File: src/rtl/match_search_arbiter.sv
// Round-robin arbiter sharing one pattern-match engine among NUM_REQ requesters.
// Optional SEARCH_STATS_EN adds saturating search/miss counters.
module match_search_arbiter #(
    parameter int          NUM_REQ  = 4,
    parameter int          ID_W     = 2,
    parameter logic [8:0]  MAX_ADDR = 9'd511
) (
    input  logic               clock,
    input  logic               reset,
    input  logic [NUM_REQ-1:0] req,
    output logic [NUM_REQ-1:0] grant,
    output logic               eng_start,
    output logic               eng_inc,
    output logic [8:0]         eng_addr,
    input  logic               eng_done,
    input  logic [8:0]         eng_match_address,
    output logic               rsp_valid,
    input  logic               rsp_ready,
    output logic [ID_W-1:0]    rsp_id,
    output logic               rsp_found,
    output logic [8:0]         rsp_location
`ifdef SEARCH_STATS_EN
    ,
    output logic [15:0]        stat_searches,
    output logic [15:0]        stat_misses
`endif
);

    typedef enum logic [1:0] {IDLE, START, SWEEP, RESP} state_t;

    state_t             r_state, w_state_nxt;
    logic [NUM_REQ-1:0] r_grant, w_grant_nxt;
    logic [ID_W-1:0]    r_ptr, w_ptr_nxt;
    logic               r_eng_start, w_eng_start_nxt;
    logic               r_eng_inc, w_eng_inc_nxt;
    logic [8:0]         r_eng_addr, w_eng_addr_nxt;
    logic               r_rsp_valid, w_rsp_valid_nxt;
    logic [ID_W-1:0]    r_rsp_id, w_rsp_id_nxt;
    logic               r_rsp_found, w_rsp_found_nxt;
    logic [8:0]         r_rsp_location, w_rsp_location_nxt;

    logic               w_win_vld;
    logic [ID_W-1:0]    w_win;
    logic [ID_W-1:0]    w_win_inc;
    logic               w_req_own;
    logic               w_accept;

    // First requester at or after the pointer, wrapping modulo NUM_REQ.
    always_comb begin
        w_win_vld = 1'b0;
        w_win     = '0;
        for (int i = 0; i < NUM_REQ; i++) begin
            if (!w_win_vld && req[(int'(r_ptr) + i) % NUM_REQ]) begin
                w_win_vld = 1'b1;
                w_win     = ID_W'((int'(r_ptr) + i) % NUM_REQ);
            end
        end
    end

    assign w_win_inc = (w_win == ID_W'(NUM_REQ - 1)) ? '0 : w_win + 1'b1;
    assign w_req_own = |(req & r_grant);
    assign w_accept  = (r_state == RESP) && r_rsp_valid && rsp_ready;

    always_comb begin
        w_state_nxt        = r_state;
        w_grant_nxt        = r_grant;
        w_ptr_nxt          = r_ptr;
        w_eng_start_nxt    = 1'b0;
        w_eng_inc_nxt      = r_eng_inc;
        w_eng_addr_nxt     = r_eng_addr;
        w_rsp_valid_nxt    = r_rsp_valid;
        w_rsp_id_nxt       = r_rsp_id;
        w_rsp_found_nxt    = r_rsp_found;
        w_rsp_location_nxt = r_rsp_location;
        unique case (r_state)
            IDLE: begin
                if (w_win_vld) begin
                    w_grant_nxt  = {{(NUM_REQ-1){1'b0}}, 1'b1} << w_win;
                    w_rsp_id_nxt = w_win;
                    w_ptr_nxt    = w_win_inc;
                    w_state_nxt  = START;
                end
            end
            START: begin
                w_eng_start_nxt = 1'b1;
                w_eng_inc_nxt   = 1'b1;
                w_eng_addr_nxt  = '0;
                w_state_nxt     = SWEEP;
            end
            SWEEP: begin
                // A dropped request abandons the search even if the engine reports now.
                if (!w_req_own) begin
                    w_grant_nxt   = '0;
                    w_eng_inc_nxt = 1'b0;
                    w_state_nxt   = IDLE;
                end else if (eng_done) begin
                    w_rsp_location_nxt = eng_match_address;
                    w_rsp_found_nxt    = 1'b1;
                    w_rsp_valid_nxt    = 1'b1;
                    w_eng_inc_nxt      = 1'b0;
                    w_state_nxt        = RESP;
                end else if (r_eng_addr == MAX_ADDR) begin
                    w_rsp_location_nxt = MAX_ADDR;
                    w_rsp_found_nxt    = 1'b0;
                    w_rsp_valid_nxt    = 1'b1;
                    w_eng_inc_nxt      = 1'b0;
                    w_state_nxt        = RESP;
                end else begin
                    w_eng_addr_nxt = r_eng_addr + 9'd1;
                end
            end
            RESP: begin
                if (rsp_ready) begin
                    w_rsp_valid_nxt = 1'b0;
                    w_grant_nxt     = '0;
                    w_state_nxt     = IDLE;
                end
            end
            default: w_state_nxt = IDLE;
        endcase
    end

    always_ff @(posedge clock or negedge reset) begin
        if (!reset) begin
            r_state        <= IDLE;
            r_grant        <= '0;
            r_ptr          <= '0;
            r_eng_start    <= 1'b0;
            r_eng_inc      <= 1'b0;
            r_eng_addr     <= '0;
            r_rsp_valid    <= 1'b0;
            r_rsp_id       <= '0;
            r_rsp_found    <= 1'b0;
            r_rsp_location <= '0;
        end else begin
            r_state        <= w_state_nxt;
            r_grant        <= w_grant_nxt;
            r_ptr          <= w_ptr_nxt;
            r_eng_start    <= w_eng_start_nxt;
            r_eng_inc      <= w_eng_inc_nxt;
            r_eng_addr     <= w_eng_addr_nxt;
            r_rsp_valid    <= w_rsp_valid_nxt;
            r_rsp_id       <= w_rsp_id_nxt;
            r_rsp_found    <= w_rsp_found_nxt;
            r_rsp_location <= w_rsp_location_nxt;
        end
    end

`ifdef SEARCH_STATS_EN
    logic [15:0] r_stat_searches, r_stat_misses;

    always_ff @(posedge clock or negedge reset) begin
        if (!reset) begin
            r_stat_searches <= '0;
            r_stat_misses   <= '0;
        end else if (w_accept) begin
            if (r_stat_searches != 16'hFFFF) r_stat_searches <= r_stat_searches + 16'd1;
            if (!r_rsp_found && r_stat_misses != 16'hFFFF) r_stat_misses <= r_stat_misses + 16'd1;
        end
    end

    assign stat_searches = r_stat_searches;
    assign stat_misses   = r_stat_misses;
`else
    logic w_accept_unused;
    assign w_accept_unused = w_accept;
`endif

    assign grant        = r_grant;
    assign eng_start    = r_eng_start;
    assign eng_inc      = r_eng_inc;
    assign eng_addr     = r_eng_addr;
    assign rsp_valid    = r_rsp_valid;
    assign rsp_id       = r_rsp_id;
    assign rsp_found    = r_rsp_found;
    assign rsp_location = r_rsp_location;

endmodule

File: config.mk
export PLATFORM = ihp-sg13g2
export DESIGN_NAME = match_search_arbiter
export DESIGN_NICKNAME = d
export VERILOG_FILES = /design/src/rtl/match_search_arbiter.sv
export SDC_FILE = /design/constraint.sdc
export NUM_CORES = 1
export LEC_CHECK = 0
export BUFFER_PORTS_ARGS = -buffer_cell sg13g2_buf_2
export CORE_UTILIZATION = 28
export CTS_CLUSTER_SIZE = 6
export DETAILED_ROUTE_END_ITERATION = 8
export GPL_TIMING_DRIVEN = 1
export HOLD_SLACK_MARGIN = 0.02
export SYNTH_ARGS = -nofsm -noshare
export SYNTH_HDL_FRONTEND = slang
export SYNTH_SLANG_ARGS = --single-unit
export TNS_END_PERCENT = 50
File: constraint.sdc
create_clock -name clock -period 1.9 [get_ports clock]
set_input_delay 0.19 -clock clock [delete_from_list [all_inputs] [get_ports clock]]
set_output_delay 0.19 -clock clock [all_outputs]
set_load 0.02 [all_outputs]
==> results of run 1 <==
[cell usage after synthesis, types with 3 or more instances]
| master | n | share of area [%] |
|---|---|---|
| buf_4 | 3 | 1.5 |
| nor2_1 | 4 | 1.0 |
| nor2b_1 | 6 | 1.9 |
| and3_1 | 5 | 2.2 |
| nand2_1 | 10 | 2.5 |
| inv_1 | 28 | 5.3 |
| nand3_1 | 5 | 1.6 |
| dfrbpq_1 | 32 | 54 |
| o21ai_1 | 10 | 3.1 |
| and2_1 | 3 | 0.94 |
| a21o_1 | 6 | 2.6 |
| a21oi_1 | 10 | 3.1 |
| nand2b_1 | 5 | 1.6 |
| a22oi_1 | 15 | 5.6 |
| nor3_1 | 5 | 1.6 |
| nand4_1 | 7 | 2.6 |
[worst min path at each step]
| stage | endpoint | slack (ps) |
|---|---|---|
| final | rsp_location[4] | 130 |
| after global routing | rsp_location[3] | 110 |
| after CTS | rsp_location[2] | 120 |
| after detailed placement | rsp_valid | 280 |
| after global placement | rsp_location[2] | 290 |
| after floorplan | eng_addr[0] | 290 |
[logic make-up (layout without fill, tap and decap cells)]
group	count (synthesis)	count (layout)	share of synthesized area (%)
simple gates	60	60	20.4
compound gates	43	43	15.5
buf+inv	36	94	8.72
flops	32	32	54.2
xor+xnor	1	1	0.502
mux	1	1	0.627
[report_power, final]
part | internal [uW] | total, uW | switching [uW]
Combinational | 315 | 748 | 433
Clock | 173 | 320 | 147
Sequential | 1260 | 1380 | 115
Total | 1750 | 2450 | 694
[registers in the layout, indices dropped and copies added (netlist names)]
register      flops
eng_addr          9
eng_inc           1
eng_start         1
grant             4
r_ptr             2
r_state           2
rsp_found         1
rsp_id            2
rsp_location      9
rsp_valid         1
[per-stage QoR]
stage	hold slack [ps]	instances	utilization (%)	instance area [um^2]	setup slack (ps)
3_3_place_gp	286	222	33.0	3290	459
4_1_cts	122	231	34.3	3420	409
2_1_floorplan	287	173	-	2890	727
3_5_place_dp	283	222	33.0	3290	425
6_report	132	231	34.3	3420	403
5_1_grt	113	231	34.3	3420	284
[final cells by class]
| class | instances | area (um^2) |
|---|---|---|
| Fill cell | 664 | 6540 |
| Sequential cell | 32 | 1570 |
| Multi-Input combinational cell | 105 | 1070 |
| Timing Repair Buffer | 56 | 486 |
| Inverter | 29 | 160 |
| Clock buffer | 9 | 131 |
[routing by layer]
layer	wire, um	GRT usage (%)	share of wire (%)	vias up
Metal1	-	-	-	741
Metal5	0	0	0	-
Metal2	2820	10.0	52	608
Metal3	2620	7.42	48	6
Metal4	21	0	0.38	0
[worst reg2reg max path, delay by kind of cell (launching register included)]
family | cells | stage delay [ps]
simple gates | 4 | 770
flops | 1 | 240
mux | 1 | 190
buf+inv | 1 | 170
==> results.sh, run 1 <==
export IMPL_cts_made_buffers=9
export IMPL_critPathBufInv=1
export IMPL_fin_nets=250
export IMPL_ys_types=32
export IMPL_synthesis_area_mm2=0.00289
export IMPL_grt_pass1_vias=1464
export IMPL_worstMarginPinSlew_ps=364
export IMPL_post_cts_setup_buffer_count=0
export IMPL_grt_usage_pct=4.30
export IMPL_cpPeakStageDelay_ps=320
export IMPL_die_h_um=137
export IMPL_cp_max_fo=7
export IMPL_path_cells="and4_2 -> nand4_1 -> nand3_1 -> buf_1 -> mux2_1 -> nand2_2"
export IMPL_synth_warnings=1
export IMPL_grt_antenna_before_repair=0
export IMPL_crit_path_end_kind="flip-flop"
export IMPL_vias=1355
export IMPL_critPathLaunchType="flip-flop"
export IMPL_grt_max_degree=9
export IMPL_fmax_ghz=0.668
export IMPL_avgRoutedWirePerCell_um=23.6
export IMPL_synthFlopType="dfrbpq_1"
export IMPL_skew_ps=5.15
export IMPL_grt_pass1_wl_mm=8.68
export IMPL_via_per_inst=5.87
export IMPL_p_per_area_mw_per_mm2=716
export IMPL_reg2regPathDepth=6
export IMPL_final_common_cell="buf_2"
export IMPL_hold_start="eng_match_address[4]"
export IMPL_max_clock_path_buffers=2
export IMPL_dieArea_mm2=0.0187
export IMPL_outcome="completed"
export IMPL_dp_hpwl_mm=4.35
export IMPL_drv_fanout=0
export IMPL_postCtsResizedCells=0
export IMPL_report_final_slew_viol_count=0
export IMPL_vdd_ir_drop_max_uv=4860
export IMPL_io_buffers=44
export IMPL_regToRegSetupSlack_ps=400
export IMPL_nWellTaps=0
export IMPL_cts_sinks=32
export IMPL_drtAntennaViolNets=0
export IMPL_final_cell_mix="buf_2, dfrbpq_1, inv_1, a22oi_1, buf_1"
export IMPL_synth_fp_nets=190
export IMPL_crit_family="simple AND/OR/NAND/NOR gates"
export IMPL_slowest_stage="nand4_1"
export IMPL_period_needed_ps=1500
export IMPL_drive_above_1_share_pct=25.1
export IMPL_area_growth_pct=18.1
export IMPL_clock_latency_ps=220
export IMPL_holdPathStages=3
export IMPL_holdCritPathClass="input port to flip-flop"
export IMPL_wirelength_mm=5.46
export IMPL_finalSetupViolCount=0
export IMPL_drtIter0Drc=96
export IMPL_clk_pin_slew_worst_paths_ps=40
export IMPL_synth_cells=173
export IMPL_setup_tns_ps=0
export IMPL_r2r_end="eng_addr[0]"
export IMPL_rows=26
export IMPL_required_ps=2010
export IMPL_die_x_um=137
export IMPL_cts_tree="built"
export IMPL_power_leakage_uw=0.421
export IMPL_crit_type="flip-flop to flip-flop"
export IMPL_synth_avg_cell_area_um2=16.7
export IMPL_place_congestion=0.496
export IMPL_initial_core_util_pct=29.1
export IMPL_drv_cap=0
export IMPL_arrival_ps=1600
export IMPL_crit_end="eng_addr[0]"
export IMPL_hold_buffers=0
export IMPL_ys_ff_latch=32
export IMPL_slew_headroom_pct=85.5
export IMPL_path_depth=6
export IMPL_clock_root_buffer="buf_4"
export IMPL_rsz0062_at_grt="false"
export IMPL_regToRegStartpoint="eng_addr[0]"
export IMPL_ios=45
export IMPL_hold_viol=0
export IMPL_htree_levels=3
export IMPL_crit_path_start="eng_addr[0]"
export IMPL_first_pass_iters=4
export IMPL_finalPower_uw=2450
export IMPL_core_area_mm2=0.00995
export IMPL_yosysSeqAreaShare_pct=54.2
export IMPL_diodes=0
export IMPL_drcViolationCount=0
export IMPL_finalCritPeriodShare_pct=78.8
export IMPL_globalRouteOverflowTotal=0
(Power assumes the default switching activity.)
==> inputs of run 2 (changes only) <==
Settings changed: ABC_AREA set to 1.
Clock period 1.9 ns to 1.4 ns, I/O delays scaled along.
==> run 2 against run 1 <==
  * Clock skew is 0.60 ps lower
  * Sequential share of layout area shrank 5.3 points
  * Area after synthesis is 9.0% higher
  * First-iteration DRC count decreased by 17%
  * Setup slack got worse by 290 ps
  * Final area grew 13%
  * Cell count is 35% higher
  * Die area increased by 6.6%
  * Routed wire length increased by 16%
  * Largest power group unchanged
  * Combinational power increased by 76%
  * Critical path depth increased by 5
==> results.sh, run 2 <==
export IMPL_outcome="completed"
export IMPL_synth_area_leaders="dfrbpq_1, nand2_1, nor2_1"
export IMPL_cts_sinks=32
export IMPL_drtAntennaViolNets=0
export IMPL_nWellTaps=0
export IMPL_yosysMostFrequentCell="nand2_1"
export IMPL_cts_tree="built"
export IMPL_vias=1672
export IMPL_grt_usage_pct=4.49
export IMPL_grt_antenna_before_repair=0
export IMPL_clock_latency_ps=220
export IMPL_slew_headroom_pct=90.8
export IMPL_dp_hpwl_mm=5.02
export IMPL_fmax_ghz=0.778
export IMPL_hold_buffers=0
export IMPL_skew_ps=4.55
export IMPL_clk_pin_slew_worst_paths_ps=40
export IMPL_num_fill_cells=737
export IMPL_final_common_cell="nand2_1"
export IMPL_drv_fanout=0
export IMPL_synth_cells=233
export IMPL_p_per_area_mw_per_mm2=920
export IMPL_multi_input_area_mm2=0.00135
export IMPL_via_per_inst=5.34
export IMPL_clock_root_buffer="buf_4"
export IMPL_drcViolationCount=0
export IMPL_io_buffers=44
export IMPL_rows=27
export IMPL_power_leakage_uw=0.442
export IMPL_critPathLaunchType="flip-flop"
export IMPL_grt_pass1_wl_mm=9.80
export IMPL_synth_common_cells="nand2_1, nor2_1, dfrbpq_1, inv_1, nand3_1"
export IMPL_finalSetupViolCount=0
export IMPL_yosysSeqAreaShare_pct=49.7
export IMPL_place_inst=295
export IMPL_avgRoutedWirePerCell_um=20.2
export IMPL_die_h_um=141
export IMPL_core_area_mm2=0.0108
export IMPL_finalCritPeriodShare_pct=91.8
export IMPL_first_pass_iters=4
export IMPL_ys_ff_latch=32
export IMPL_htree_levels=3
export IMPL_place_congestion=0.520
export IMPL_crit_type="flip-flop to flip-flop"
export IMPL_fin_nets=332
export IMPL_cp_max_fo=7
export IMPL_grt_max_degree=9
export IMPL_regToRegSetupSlack_ps=120
export IMPL_initial_core_util_pct=29.2
export IMPL_required_ps=1500
export IMPL_synth_avg_cell_area_um2=13.5
export IMPL_synthFlopType="dfrbpq_1"
export IMPL_drive_above_1_share_pct=21.4
export IMPL_max_clock_path_buffers=2
export IMPL_synthesis_area_mm2=0.00315
export IMPL_report_final_slew_viol_count=0
export IMPL_synth_warnings=1
export IMPL_period_needed_ps=1280
export IMPL_fin_cells=313
export IMPL_synth_fp_nets=250
export IMPL_wirelength_mm=6.31
export IMPL_diodes=0
export IMPL_yosys_area_top_type="dfrbpq_1"
export IMPL_arrival_ps=1390
export IMPL_ys_types=21
export IMPL_drv_cap=0
export IMPL_die_x_um=141
export IMPL_finalPower_uw=3570
export IMPL_area_growth_pct=23.0
export IMPL_crit_path_end_kind="flip-flop"
export IMPL_hold_viol=0
export IMPL_vdd_ir_drop_max_uv=9730
export IMPL_holdCritPathClass="input port to flip-flop"
export IMPL_grt_pass1_vias=1683
export IMPL_worstMarginPinSlew_ps=229
export IMPL_globalRouteOverflowTotal=0
export IMPL_dieArea_mm2=0.0199
export IMPL_seq_area_mm2=0.00157
export IMPL_final_util_pct=36.0
export IMPL_final_cell_mix="nand2_1, buf_2, nor2_1, inv_1, dfrbpq_1"
export IMPL_ios=45
export IMPL_cts_made_buffers=9
export IMPL_synth_top_cell_area_share_pct=49.7
export IMPL_drtIter0Drc=80
[run 2: path summary, 6_finish.rpt]
kind	from	to	cells after the start
worst max-delay path	eng_addr[2]	rsp_found	11
worst min register to register	rsp_location[1]	rsp_location[1]	2
worst min-delay path	eng_match_address[6]	rsp_location[6]	3
min in group asynchronous	reset	rsp_location[6]	1
worst max register to register	eng_addr[2]	rsp_found	11
max in group asynchronous	reset	rsp_valid	3
[run 2: what timing repair did]
item | CTS | global route
setup buffers | 0 | 9
hold endpoints to repair | 0 | 0
setup endpoints to repair | 0 | 23
gates resized for setup | 0 | 6
[run 2: where the power goes]
group	switching (uW)	internal, uW	total [uW]
sequential	129	1680	1810
combinational	808	507	1320
clock	206	234	440
[run 2: cells by family after synthesis]
group | share of synthesized area [%]
xor+xnor | 0.921
buf+inv | 7.43
flops | 49.7
compound gates | 7.54
simple gates | 34.4
[run 2: critical path, cell delays in order (launching register included)]
cell and delay (ps):
dfrbpq_2 200, nand3_1 110, nor2b_2 100, nand3_1 130
nor2b_2 90, nand3_1 120, buf_1 100, nand2_1 40
nand2_2 80, buf_4 110, nand2_1 40, nand2_1 50
[run 2: final cells by class]
cell class | instances | share of cell area [%]
Sequential cell | 32 | 40.5
Multi-Input combinational cell | 164 | 34.9
Timing Repair Buffer | 74 | 16.3
Inverter | 34 | 4.87
Clock buffer | 9 | 3.37
[run 2: through the flow]
step	area [um^2]	hold WS (ps)	setup WS, ps	setup TNS, ps
3_3_place_gp	3660	280	65.1	0
6_report	3880	92.1	115	0
3_5_place_dp	3660	283	31.7	0
4_1_cts	3790	76.2	21.3	0
5_1_grt	3880	69.3	-6.42	-6.42
2_1_floorplan	3150	237	133	0
[run 2: routing by layer]
layer | wire (um) | global-route usage (%) | up-vias | share of wire [%]
Metal2 | 3280 | 10.9 | 722 | 52
Metal4 | 138 | 0 | 0 | 2.2
Metal5 | 0 | 0 | - | 0
Metal3 | 2880 | 7.45 | 32 | 46
Metal1 | - | - | 918 | -
==> inputs of run 3 (changes only) <==
Settings changed: CORE_ASPECT_RATIO set to 0.5.
==> run 3 against run 2 <==
  * Cell count up 1.9%
  * Sequential power about the same
  * Die area up 2.3%
  * Sequential share of layout area down 1.6 points
  * Critical path depth up 4
  * Global-route usage about the same
  * Critical endpoint is now eng_addr[5]
  * Largest cell class unchanged
==> results.sh, run 3 (synthesis results as in run 2) <==
export IMPL_core_area_mm2=0.0108
export IMPL_htree_levels=3
export IMPL_first_pass_iters=4
export IMPL_outcome="completed"
export IMPL_place_congestion=0.436
export IMPL_regToRegSetupSlack_ps=60
export IMPL_vdd_ir_drop_max_uv=18900
export IMPL_post_place_ws_ps=70.1
export IMPL_p_per_area_mw_per_mm2=962
export IMPL_regToRegStartpoint="eng_addr[1]"
export IMPL_final_cell_mix="nand2_1, buf_2, inv_1, nor2_1"
export IMPL_fmax_ghz=0.744
export IMPL_hold_start="eng_match_address[2]"
export IMPL_drive_above_1_share_pct=21.9
export IMPL_die_h_um=110
export IMPL_rsz0062_at_grt="true"
export IMPL_rows=19
export IMPL_drcViolationCount=0
export IMPL_cts_made_buffers=9
export IMPL_place_inst=293
export IMPL_period_needed_ps=1340
export IMPL_fin_nets=338
export IMPL_hold_buffers=0
export IMPL_wirelength_mm=6.64
export IMPL_cp_max_fo=3
export IMPL_clk_pin_slew_worst_paths_ps=20
export IMPL_grt_pass1_vias=1669
export IMPL_crit_type="flip-flop to flip-flop"
export IMPL_holdCritPathClass="input port to flip-flop"
export IMPL_grt_max_degree=9
export IMPL_cts_sinks=32
export IMPL_postLayoutSetupSlackWorst_ps=56.6
export IMPL_diodes=0
export IMPL_skew_ps=1.60
export IMPL_worstMarginPinSlew_ps=288
export IMPL_crit_path_end_kind="flip-flop"
export IMPL_finalSetupViolCount=0
export IMPL_holdPathStages=3
export IMPL_dieArea_mm2=0.0204
export IMPL_cts_tree="built"
export IMPL_globalRouteOverflowTotal=0
export IMPL_hold_end="rsp_location[2]"
export IMPL_drtAntennaViolNets=0
export IMPL_fin_cells=319
export IMPL_dp_hpwl_mm=5.04
export IMPL_io_buffers=44
export IMPL_via_per_inst=5.46
export IMPL_slew_headroom_pct=88.5
export IMPL_ios=45
export IMPL_report_final_slew_viol_count=0
export IMPL_clock_root_buffer="buf_8"
export IMPL_required_ps=1450
export IMPL_num_fill_cells=715
export IMPL_grt_antenna_before_repair=0
export IMPL_r2r_end="eng_addr[5]"
export IMPL_drv_cap=0
export IMPL_hold_viol=0
export IMPL_vias=1741
export IMPL_critPathLaunchType="flip-flop"
export IMPL_avgRoutedWirePerCell_um=20.8
export IMPL_reg2regPathDepth=15
export IMPL_area_growth_pct=27.9
export IMPL_grt_pass1_wl_mm=10.3
export IMPL_drv_fanout=0
export IMPL_crit_path_start="eng_addr[1]"
export IMPL_arrival_ps=1400
export IMPL_clock_latency_ps=170
export IMPL_grt_usage_pct=4.45
export IMPL_initial_core_util_pct=29.3
export IMPL_finalPower_uw=3880
export IMPL_finalCritPeriodShare_pct=96.0
export IMPL_die_x_um=185
export IMPL_max_clock_path_buffers=2
export IMPL_final_common_cell="nand2_1"
export IMPL_drtIter0Drc=110
export IMPL_nWellTaps=0
export IMPL_power_leakage_uw=0.437
run 3: changes by cell type in the layout (fill, tap and decap cells not counted), moves of 3 or more:
cell,delta
buf_8,+10
buf_4,-9
nand2_2,+3
buf_1,+6
nand2_1,-3
run 3: cell type report:
cell class / instances / area, um^2 / area share, %
multi-input combinational: 164 / 1370 / 33.9
inverter: 34 / 192 / 4.77
clock buffer: 9 / 212 / 5.27
timing repair buffer: 80 / 689 / 17.1
sequential: 32 / 1570 / 38.9
run 3: stage by stage:
step | instance area, um^2 | utilization [%] | setup TNS [ps] | hold slack [ps]
CTS | 3860 | 35.8 | 0 | 145
finish | 4030 | 37.5 | 0 | 153
global route | 4030 | 37.5 | -649 | 144
floorplan | 3150 | - | 0 | 237
global placement | 3640 | 33.9 | 0 | 275
detailed placement | 3640 | 33.9 | 0 | 283
run 3: worst max-delay path by stage:
stage	end	slack, ps	cells past startpoint
finish	eng_addr[5]	60	15
global route	eng_addr[6]	-80	10
CTS	eng_addr[6]	60	9
detailed placement	r_ptr[1]	70	11
global placement	r_ptr[1]	110	11
floorplan	eng_addr[7]	130	9
run 3: report_power, final:
group / switching (uW) / internal, uW / total, uW
logic: 825 / 517 / 1340
registers: 133 / 1690 / 1820
clock network: 250 / 470 / 721
total: 1210 / 2670 / 3880
run 3: metal layers:
metal	global-route usage [%]	routed length, um	vias to the layer above	part of all wire [%]
Metal1	-	-	933	-
Metal2	12.2	4070	761	61
Metal3	6.23	2340	47	35
Metal4	0	229	0	3.4
Metal5	0	0	-	0
run 3: critical path, cell delays in order, from the launching register on:
cell	delay (ps)
dfrbpq_1	180
nand3_1	120
nor2b_2	70
buf_1	80
buf_1	70
buf_1	60
buf_1	60
buf_1	60
buf_1	60
buf_1	90
nand2_1	60
inv_1	50
nor2_1	40
nor3_1	120
nand2_2	70
nand2_1	40
run 3: timing repair:
item                       CTS  global route
setup buffers                0            17
gates resized for setup      0            14
setup endpoints to repair    0            22
